[src/rtl/m_pkg.sv]
// m_pkg: shared state encoding and recurrence constants for the m-sequence checker.
package m_pkg;
  typedef enum logic [1:0] {FILL, ACQ, LOCKED} m_state_e;
  localparam logic [3:0] M_TAPS = 4'b1001;
  localparam int M_PERIOD = 15;
  function automatic logic m_predict(input logic [3:0] h);
    return ^(h & M_TAPS);
  endfunction
endpackage

[src/rtl/m_pred.sv]
// m_pred: 4-bit history with next-bit prediction; shifts either received or predicted bits.
module m_pred
  import m_pkg::*;
(
  input  logic clk_mar,
  input  logic rst,
  input  logic shift,
  input  logic use_pred,
  input  logic bit_in,
  output logic p,
  output logic h_zero
);
  logic [3:0] h_q, h_d;
  assign p = m_predict(h_q);
  assign h_zero = h_q == 4'd0;
  always_comb h_d = shift ? {h_q[2:0], use_pred ? p : bit_in} : h_q;
  always_ff @(posedge clk_mar or posedge rst)
    if (rst) h_q <= 4'd0;
    else h_q <= h_d;
endmodule

[src/rtl/m_check.sv]
// m_check: self-synchronising m-sequence checker with lock detection and windowed error counts.
module m_check
  import m_pkg::*;
#(
  parameter int WIN_LEN  = 1500,
  parameter int LOCK_CNT = 16,
  parameter int LOSS_THR = 32
) (
  input  logic        clk_mar,
  input  logic        rst,
  input  logic        bit_in,
  input  logic        bit_valid,
  output logic        lock,
  output logic        err_pulse,
  output logic [15:0] err_snap,
  output logic        win_done
);
  localparam int WB_W = $clog2(WIN_LEN + 1);
  m_state_e state_q, state_d;
  logic [1:0] fill_q, fill_d;
  logic [7:0] run_q, run_d;
  logic [WB_W-1:0] wbits_q, wbits_d;
  logic [15:0] werr_q, werr_d, werr_inc, snap_q, snap_d;
  logic lock_q, lock_d, err_q, err_d, win_q, win_d;
  logic p, h_zero, mis;
  m_pred u_pred (
    .clk_mar (clk_mar),
    .rst     (rst),
    .shift   (bit_valid),
    .use_pred(state_q == LOCKED),
    .bit_in  (bit_in),
    .p       (p),
    .h_zero  (h_zero)
  );
  assign mis = bit_in ^ p;
  assign werr_inc = (werr_q == 16'hFFFF) ? werr_q : werr_q + {15'd0, mis};
  always_comb begin
    state_d = state_q;
    fill_d  = fill_q;
    run_d   = run_q;
    wbits_d = wbits_q;
    werr_d  = werr_q;
    snap_d  = snap_q;
    err_d   = 1'b0;
    win_d   = 1'b0;
    if (bit_valid && state_q == FILL) begin
      fill_d  = fill_q + 2'd1;
      state_d = (fill_q == 2'd3) ? ACQ : FILL;
    end else if (bit_valid && state_q == ACQ) begin
      // an all-zero history predicts zeros forever, so it must never build a run
      run_d = (!mis && !h_zero) ? run_q + 8'd1 : 8'd0;
      if (run_d == 8'(LOCK_CNT)) begin
        state_d = LOCKED;
        wbits_d = '0;
        werr_d  = '0;
      end
    end else if (bit_valid && state_q == LOCKED) begin
      err_d   = mis;
      wbits_d = wbits_q + 1'b1;
      werr_d  = werr_inc;
      if (wbits_q == WB_W'(WIN_LEN - 1)) begin
        snap_d  = werr_inc;
        win_d   = 1'b1;
        wbits_d = '0;
        werr_d  = '0;
      end
      if (werr_inc == 16'(LOSS_THR)) begin
        state_d = ACQ;
        run_d   = 8'd0;
        wbits_d = '0;
        werr_d  = '0;
      end
    end
    lock_d = state_d == LOCKED;
  end
  always_ff @(posedge clk_mar or posedge rst)
    if (rst) begin
      state_q <= FILL;
      fill_q  <= 2'd0;
      run_q   <= 8'd0;
      wbits_q <= '0;
      werr_q  <= 16'd0;
      snap_q  <= 16'd0;
      lock_q  <= 1'b0;
      err_q   <= 1'b0;
      win_q   <= 1'b0;
    end else begin
      state_q <= state_d;
      fill_q  <= fill_d;
      run_q   <= run_d;
      wbits_q <= wbits_d;
      werr_q  <= werr_d;
      snap_q  <= snap_d;
      lock_q  <= lock_d;
      err_q   <= err_d;
      win_q   <= win_d;
    end
  assign lock      = lock_q;
  assign err_pulse = err_q;
  assign err_snap  = snap_q;
  assign win_done  = win_q;
endmodule

[config.mk]
export PLATFORM = ihp-sg13g2
export DESIGN_NAME = m_check
export DESIGN_NICKNAME = d
export VERILOG_FILES = /design/src/rtl/m_pkg.sv /design/src/rtl/m_pred.sv /design/src/rtl/m_check.sv
export SDC_FILE = /design/constraint.sdc
export NUM_CORES = 1
export LEC_CHECK = 0
export BUFFER_PORTS_ARGS = -buffer_cell sg13g2_buf_4
export CORE_UTILIZATION = 50
export DETAILED_ROUTE_END_ITERATION = 10
export GPL_ROUTABILITY_DRIVEN = 0
export GPL_TIMING_DRIVEN = 0
export PLACE_DENSITY = 0.68
export SLEW_MARGIN = 10
export SYNTH_ARGS = -nofsm -noshare
export SYNTH_HDL_FRONTEND = slang
export SYNTH_HIERARCHICAL = 1
export SYNTH_SLANG_ARGS = --single-unit
export TNS_END_PERCENT = 30
[constraint.sdc]
create_clock -name clk_mar -period 2.52 [get_ports clk_mar]
set_input_delay 0.126 -clock clk_mar [delete_from_list [all_inputs] [get_ports clk_mar]]
set_output_delay 0.126 -clock clk_mar [all_outputs]
set_load 0.005 [all_outputs]
==> results.py, run 1 <==
metrics = {
    "placed_design": {
        "placed_cell_area_mm2": 0.00660,
        "dpl.hpwl_um": 8780,
        "portBuffers": 22,
    },
    "global_route": {
        "metal3_usage_pct": 11.5,
        "grt_util_all_layers_pct": 7.94,
        "grt_overflow": 0,
        "antenna_found_initial": 0,
        "metal4_usage_pct": 0,
        "grt_max_degree": 17,
        "use_metal2_pct": 21.5,
        "grt_pass1_vias": 2967,
        "top_usage_layer": "Metal2",
        "grt_pass1_wl_um": 19000,
    },
    "yosys": {
        "yosysTopAreaCell": "dfrbpq_1",
        "synth_area_mm2": 0.00614,
        "synth_nets": 392,
        "synthCells": 388,
        "ys_types": 34,
        "ys_top_cells_by_area": "dfrbpq_1 (50%), o21ai_1 (5.5%), nand2_1 (5.1%), a21oi_1 (3.7%), xor2_1 (3.5%)",
        "synth_top_cell_area_share_pct": 49.5,
        "synth_ff_type": "dfrbpq_1",
        "avgSynthCellArea_um2": 15.8,
        "ys_seq_area_share_pct": 49.5,
        "synth_warnings": 4,
        "ys_ff_latch": 62,
    },
    "critical_path": {
        "critPathKind": "reg -> reg",
        "cp-end-kind": "flop",
        "critPathArrivalTime_ps": 2480,
        "cp-start-kind": "flop",
        "worstPathMaxFanout": 8,
        "crit_required_ps": 2730,
    },
    "route": {
        "vias_per_cell": 6.58,
        "dr.pass1.iters": 4,
        "drc_errors": 0,
        "wire_per_inst_um": 25.6,
        "drt-total-wl_um": 11500,
        "num_vias": 2956,
        "drt_iter0_markers": 148,
        "ant_nets": 0,
    },
    "timing": {
        "fin_crit_sh_pct": 90.4,
        "slew_viol_final": 0,
        "tightestPinTransition_ps": 408,
        "setup-violations-final": 0,
        "drv_fanout": 1,
        "max_freq_mhz": 439,
        "setup_tns_ps": 0,
        "relSlewSlack_pct": 83.7,
        "rsz0062_at_grt": "no",
        "fin_skew_ps": 4.50,
        "finalHoldViolCount": 0,
        "fin_crit_ps": 2280,
    },
    "cts": {
        "clock_sinks": 62,
        "path_clk_slew_ps": 30,
        "cts_tree": "built",
        "cts_buffers": 17,
        "insertion_delay_ps": 330,
        "h-tree-depth": 4,
        "cts-resized-gates": 0,
        "cts_buffer_depth": 2,
        "cts_hold_buf": 0,
        "post_cts.repair.setup_buffers": 0,
        "cts-root-buf": "buf_4",
    },
    "floorplanning": {
        "die_h_um": 146,
        "initial_utilization_pct": 52.5,
        "coreArea_mm2": 0.0117,
        "die-width_um": 146,
        "num_rows": 28,
        "tap_cells": 0,
        "dieArea_mm2": 0.0213,
        "pin_count": 23,
    },
    "min_path": {
        "hold_class": "in -> reg",
    },
    "outcome": {
        "violations": "fanout limit",
        "outcome": "finished with violations",
    },
    "layout": {
        "nets": 453,
        "diodes": 0,
        "final_common_cell": "dfrbpq_1",
        "area_growth_syn_to_layout_pct": 14.1,
        "drive_above_1_share_pct": 12.2,
        "mostFrequentLayoutCells": "dfrbpq_1 (62), nand2_1 (43), o21ai_1 (37)",
        "postLayoutCellArea_mm2": 0.00700,
    },
    "pwr": {
        "p_per_area_mw_per_mm2": 368,
        "vdd_drop_max_uv": 5960,
        "p_leak_nw": 329,
    },
    "job": {
        "max-cap-violations": 0,
    },
}
==> synth_stat cells, types with 8 or more instances <==
cell	count
xor2_1	15
nand2_1	43
nand3_1	22
a21oi_1	25
xnor2_1	10
nor2_1	27
buf_1	8
inv_1	34
a22oi_1	17
nand4_1	16
nor3_1	13
dfrbpq_1	62
o21ai_1	37
==> power by group <==
| part | total [mW] | internal (mW) | switching (mW) |
|---|---|---|---|
| combinational | 0.303 | 0.121 | 0.182 |
| clock | 0.756 | 0.480 | 0.275 |
| sequential | 1.52 | 1.44 | 0.0823 |
==> path summary, 6_finish.rpt <==
kind                          startpoint  depth (start not counted)             to  slack (ps)
hold / removal                 bit_valid                          4      fill_q[0]          50
max in group asynchronous            rst                          5   err_snap[13]        1700
setup / recovery           u_pred/h_q[0]                         10       run_q[7]         240
hold reg to reg                fill_q[1]                          1      fill_q[1]         280
setup reg to reg           u_pred/h_q[0]                         10       run_q[7]         240
min in group asynchronous            rst                          2  u_pred/h_q[3]          70
==> per-layer routing <==
metal	part of all wire, %	vias to the layer above	wire length (µm)
Metal5	0	-	0
Metal2	54	1347	6200
Metal3	41	82	4740
Metal4	4.8	0	554
Metal1	-	1527	-
==> final cells by class <==
class / instances / area [µm²]
inverters: 34 / 185
clock inverters: 2 / 10.9
clock buffers: 17 / 392
multi-input cells: 277 / 2780
fillers: 630 / 4680
flip-flops and latches: 62 / 3040
plain buffers: 15 / 132
repair buffers: 42 / 464
==> critical path, cell delays in order, from the launching register on <==
cell and delay [ps]:
dfrbpq_1 230, xor2_1 180, xor2_1 300, buf_4 190, buf_1 190, and4_1 230
a22oi_1 120, nor4_2 140, nand4_1 320, nand2_2 160, a22oi_1 90
==> kinds of logic after synthesis <==
logic type      Yosys count  synth area share [%]
mux                       7                  2.10
compound gates           85                  13.5
buf+inv                  49                  5.17
xor+xnor                 25                  5.91
flops                    62                  49.5
simple gates            160                  23.8
==> state kept, by name, summed over array words and instances, names as in the netlist <==
signal and flops:
err_snap 16, fill_q 2, wbits_q 11, werr_q 16
lock 1, u_pred/h_q 4, run_q 8, win_done 1
state_q 2, err_pulse 1
==> per-stage QoR <==
step                      hold WS (ps)  total power [mW]  util, %  std cells  setup WS [ps]
final                             46.6              2.58     59.9        449            243
after global routing              36.8              2.69     59.9        449           35.3
after CTS                         36.8              2.60     59.9        449            224
after detailed placement           271              1.83     56.5        430            230
after global placement             266              1.81     55.2        410            447
after floorplan                    198              1.74        -        388            914
(Power assumes the default switching activity.)
==> run 2, diff against run 1 <==
- PLACE_DENSITY: 0.68 -> 0.7
- clock period: 2.52 -> 1.8 ns (I/O delays scaled with it)
==> run 2 against run 1 <==
The run still ends with fanout limit unresolved. First-iteration DRC count up 59%. Non-clock buffer count up 27. Design area up 4.8%. Fmax up 28%. Clock power up 39%. Die area unchanged. Register-to-register slack worse by 230 ps. Global-route usage down 0.26 points.
==> results.py, run 2 (synthesis results as in run 1) <==
metrics = {
    "critical_path": {
        "critPathKind": "reg -> reg",
        "cpPeakStageDelay_ps": 200,
        "critPathArrivalTime_ps": 1990,
        "regToRegSetupSlack_ps": 20,
        "crit_buf_inv": 4,
        "cp_top_family": "simple AND/OR/NAND/NOR gates",
        "crit_required_ps": 2010,
        "worstPathMaxFanout": 4,
        "crit_chain": "xor2_1 -> xor2_1 -> buf_2 -> nand3_1 -> buf_2 -> mux2_1 -> nor4_2 -> nand4_1 -> buf_2 -> buf_8 -> nand3_1 -> o21ai_1",
        "cp-end-kind": "flop",
        "cp-start-kind": "flop",
        "crit_slowest_cell": "dfrbpq_2",
        "cp_common_cell": "buf_2",
    },
    "timing": {
        "max_freq_mhz": 561,
        "fin_skew_ps": 5.11,
        "setup-violations-final": 0,
        "relSlewSlack_pct": 83.3,
        "holdWs_ps": 30.9,
        "drv_fanout": 1,
        "tightestPinTransition_ps": 418,
        "rsz0062_at_grt": "yes",
        "slew_viol_final": 0,
        "fin_crit_ps": 1780,
        "setup_ws_ps": 16.1,
        "setup_tns_ps": 0,
        "finalHoldViolCount": 0,
        "fin_crit_sh_pct": 99.1,
    },
    "layout": {
        "nets": 480,
        "drive_above_1_share_pct": 15.8,
        "area_growth_syn_to_layout_pct": 19.6,
        "final_common_cell": "dfrbpq_1",
        "finalCoreUtilization_pct": 62.8,
        "final_cell_count_no_fill": 476,
        "mostFrequentLayoutCells": "dfrbpq_1 (60), buf_1 (46), nand2_1 (40)",
        "diodes": 0,
        "postLayoutCellArea_mm2": 0.00734,
    },
    "pwr": {
        "vdd_drop_max_uv": 6640,
        "p_sw_uw": 770,
        "pwr-share-clk_pct": 28.7,
        "p_int_mw": 2.89,
        "seq_power_share_pct": 58.2,
        "p_per_area_mw_per_mm2": 499,
        "swShare_pct": 21.0,
        "p_leak_nw": 316,
        "p_comb_share_pct": 13.2,
        "total_power_mw": 3.66,
    },
    "route": {
        "drt_iter0_markers": 236,
        "dr_wl_metal4_um": 612,
        "drc_errors": 0,
        "vias_per_cell": 6.51,
        "drt-total-wl_um": 11500,
        "ant_nets": 0,
        "wire_per_inst_um": 24.2,
        "num_vias": 3097,
        "dr.pass1.iters": 4,
        "wl_metal2_um": 6110,
        "dr_wl_metal3_um": 4810,
    },
    "global_route": {
        "antenna_found_initial": 0,
        "metal4_usage_pct": 0,
        "use_metal2_pct": 20.1,
        "top_usage_layer": "Metal2",
        "grt_overflow": 0,
        "grt_pass1_vias": 3046,
        "metal3_usage_pct": 11.6,
        "grt_util_all_layers_pct": 7.67,
        "grt_pass1_wl_um": 18700,
        "grt_max_degree": 17,
    },
    "cts": {
        "h-tree-depth": 4,
        "path_clk_slew_ps": 30,
        "cts-root-buf": "buf_4",
        "cts_buffers": 17,
        "insertion_delay_ps": 330,
        "clock_sinks": 62,
        "cts_tree": "built",
        "cts_buffer_depth": 2,
    },
    "floorplanning": {
        "dieArea_mm2": 0.0213,
        "pin_count": 23,
        "die_h_um": 146,
        "die-width_um": 146,
        "initial_utilization_pct": 52.5,
        "num_rows": 28,
        "coreArea_mm2": 0.0117,
        "tap_cells": 0,
    },
    "placed_design": {
        "placed_cell_area_mm2": 0.00659,
        "portBuffers": 22,
        "dpl.hpwl_um": 8350,
        "dpl_worst_slack_ps": -405,
        "placedCellCount": 429,
    },
    "outcome": {
        "violations": "fanout limit",
        "outcome": "finished with violations",
    },
    "job": {
        "max-cap-violations": 0,
    },
    "min_path": {
        "hold_class": "in -> async",
    },
}
run 2: cell count changes in the layout (fill, tap and decap cells not counted), sizes merged:
| cell | delta |
|---|---|
| buf | +25 |
| dlygate4sd3 | +2 |
run 2: worst paths after layout:
| check | startpoint | end | depth (start not counted) |
|---|---|---|---|
| worst max-delay path | u_pred/h_q[0] | run_q[5] | 12 |
| worst min-delay path | rst | u_pred/h_q[0] | 2 |
| worst max register to register | u_pred/h_q[0] | run_q[5] | 12 |
| worst min register to register | fill_q[0] | fill_q[0] | 1 |
| max in group asynchronous | rst | err_snap[5] | 5 |
| min in group clk_mar | bit_in | err_pulse | 4 |
run 2: layout make-up:
cell class	instances	area, µm²
Buffer	15	152
Clock buffer	17	392
Clock inverter	2	10.9
Fill cell	597	4340
Inverter	34	185
Multi-Input combinational cell	277	2830
Sequential cell	62	3040
Timing Repair Buffer	69	726
run 2: layer usage:
layer	part of all wire (%)	vias up
Metal1	-	1576
Metal2	53	1412
Metal3	42	109
Metal4	5.3	0
Metal5	0	-
run 2: worst reg2reg max path, delay by kind of cell, from the launching register on:
kind                      cells  stage delay (ps)
muxes                         1              150
AOI/OAI and AO/OA             1               40
xor gates and xnor gates      2              360
buffers and inverters         4              450
and+or+nand+nor               4              460
DFF                           1              200
run 2: timing repair:
item | 4_1_cts | 5_1_grt
resized for setup | 8 | 18
pin swaps | 9 | 14
endpoints found under the setup margin | 41 | 38
hold buffers | 2 | 0
setup buffers | 14 | 12
hold endpoints to repair | 1 | 0
run 2: power groups by stage:
stage          combinational (mW)  clock, mW  sequential, mW
3_3_place_gp                0.391          0            2.14
4_1_cts                     0.448       1.08            2.13
6_report                    0.483       1.05            2.13
5_1_grt                     0.533       1.14            2.15
3_5_place_dp                0.413          0            2.14
2_1_floorplan               0.320          0            2.12
==> run 3, diff against run 2 <==
- REMOVE_ABC_BUFFERS: unset -> 1
==> run 3 against run 2 <==
The run still ends with fanout limit unresolved. Die area did not move. Count of clock-buffer cells in the layout did not move. Power is 0.17% lower. Critical endpoint is now run_q[0]. Highest routed layer is now Metal5.
==> results.py, run 3 (synthesis results as in run 1) <==
metrics = {
    "timing": {
        "drv_fanout": 1,
        "rsz0062_at_grt": "yes",
        "fin_crit_ps": 1750,
        "setup-violations-final": 0,
        "fin_crit_sh_pct": 97.3,
        "tightestPinTransition_ps": 258,
        "slew_viol_final": 0,
        "relSlewSlack_pct": 89.7,
        "finalHoldViolCount": 0,
        "fin_skew_ps": 3.36,
        "max_freq_mhz": 571,
    },
    "outcome": {
        "violations": "fanout limit",
        "outcome": "finished with violations",
    },
    "floorplanning": {
        "pin_count": 23,
        "tap_cells": 0,
        "die_h_um": 146,
        "num_rows": 28,
        "die-width_um": 146,
        "coreArea_mm2": 0.0117,
        "dieArea_mm2": 0.0213,
        "initial_utilization_pct": 52.5,
    },
    "pwr": {
        "swShare_pct": 20.8,
        "p_int_mw": 2.90,
        "p_sw_uw": 763,
        "vdd_drop_max_uv": 9610,
        "pwr-share-clk_pct": 28.7,
        "seq_power_share_pct": 58.5,
        "p_leak_nw": 312,
        "p_comb_share_pct": 12.8,
        "p_per_area_mw_per_mm2": 497,
    },
    "cts": {
        "clock_sinks": 62,
        "cts_buffers": 17,
        "cts_buffer_depth": 2,
        "cts_tree": "built",
        "cts-root-buf": "buf_4",
        "insertion_delay_ps": 330,
        "path_clk_slew_ps": 30,
        "h-tree-depth": 4,
    },
    "critical_path": {
        "cp-end-kind": "flop",
        "worstPathMaxFanout": 4,
        "critPathArrivalTime_ps": 1950,
        "crit_required_ps": 2000,
        "critPathKind": "reg -> reg",
        "r2r_start": "u_pred/h_q[0]",
        "r2r_cells": 13,
        "regToRegSetupSlack_ps": 50,
        "cp-start-kind": "flop",
        "endpoint": "run_q[0]",
        "rr_endpoint": "run_q[0]",
        "worstSetupStartpoint": "u_pred/h_q[0]",
    },
    "global_route": {
        "grt_overflow": 0,
        "grt_util_all_layers_pct": 7.42,
        "grt_max_degree": 17,
        "antenna_found_initial": 0,
        "grt_pass1_wl_um": 18100,
        "grt_pass1_vias": 2928,
    },
    "placed_design": {
        "portBuffers": 22,
        "placed_cell_area_mm2": 0.00650,
        "dpl.hpwl_um": 7990,
        "placedCellCount": 419,
    },
    "route": {
        "num_vias": 3111,
        "ant_nets": 0,
        "drt-total-wl_um": 11500,
        "drc_errors": 0,
        "dr_wl_metal3_um": 4880,
        "wire_per_inst_um": 24.0,
        "dr.pass1.iters": 4,
        "vias_per_cell": 6.48,
        "dr_wl_metal4_um": 671,
        "wl_metal2_um": 5960,
        "drt_iter0_markers": 270,
    },
    "layout": {
        "postLayoutCellArea_mm2": 0.00736,
        "mostFrequentLayoutCells": "dfrbpq_1 (60), buf_1 (52), nand2_1 (43)",
        "final_cell_count_no_fill": 480,
        "seq_area_mm2": 0.00304,
        "diodes": 0,
        "area_growth_syn_to_layout_pct": 19.9,
        "multiInputGateArea_mm2": 0.00286,
        "nets": 484,
        "fill_cells": 609,
        "final_common_cell": "dfrbpq_1",
        "drive_above_1_share_pct": 15.8,
    },
    "min_path": {
        "min-delay-start": "bit_in",
        "hold_class": "in -> reg",
    },
    "job": {
        "max-cap-violations": 0,
    },
}
run 3: changes by cell type in the layout (fill, tap and decap cells not counted), sizes merged:
cell | previous run | this run
buf | 99 | 104
dlygate4sd3 | 2 | 1
run 3: repair_timing:
item / in CTS / in global routing
resized for setup: 9 / 18
pin swaps: 9 / 16
hold buffers: 0 / 1
setup buffers: 14 / 28
endpoints found under the setup margin: 32 / 34
hold endpoints to repair: 0 / 1
run 3: power by group through the flow:
| stage | registers (mW) | logic, mW | clock network [mW] |
|---|---|---|---|
| global route | 2.16 | 0.520 | 1.13 |
| global placement | 2.15 | 0.361 | 0 |
| floorplan | 2.12 | 0.296 | 0 |
| CTS | 2.14 | 0.399 | 1.07 |
| detailed placement | 2.16 | 0.382 | 0 |
| finish | 2.14 | 0.469 | 1.05 |
run 3: worst max-delay path, stage by stage (launching register included):
cell and delay, ps:
dfrbpq_2 200, xor2_1 140, buf_1 110, xnor2_1 150, nor4_2 220, buf_1 120, buf_2 80, a21o_1 120
a21oi_2 80, nand4_1 60, buf_2 100, buf_4 110, nand3_1 80, o21ai_1 50
run 3: metrics by stage:
step / power, mW / worst slack [ps] / hold slack [ps] / TNS, ps / utilization (%)
after floorplan: 2.42 / -102 / 162 / -936 / -
after global placement: 2.51 / -649 / 269 / -14550 / 54.1
after detailed placement: 2.54 / -503 / 268 / -9980 / 55.6
after CTS: 3.60 / 0.607 / 2.15 / 0 / 60.4
after global routing: 3.81 / -64.0 / 19.3 / -797 / 63.0
final: 3.66 / 47.8 / 34.4 / 0 / 63.0
run 3: layout make-up:
cell class                      instances  area share (%)
Sequential cell                        62            41.3
Multi-Input combinational cell        277            38.8
Timing Repair Buffer                   88            11.9
Clock buffer                           17            5.33
Inverter                               34            2.51
Clock inverter                          2           0.148
run 3: metal layers:
layer	global-route usage [%]	vias up	share of wire (%)
Metal5	0	-	0.24
Metal4	0.108	2	5.8
Metal3	11.7	127	42
Metal2	18.8	1400	52
Metal1	-	1582	-
run 3: worst min path at each step:
stage,to,cells past startpoint
floorplan,u_pred/h_q[0],1
global placement,fill_q[0],1
detailed placement,fill_q[1],1
CTS,fill_q[0],4
global route,u_pred/h_q[0],3
finish,u_pred/h_q[0],3
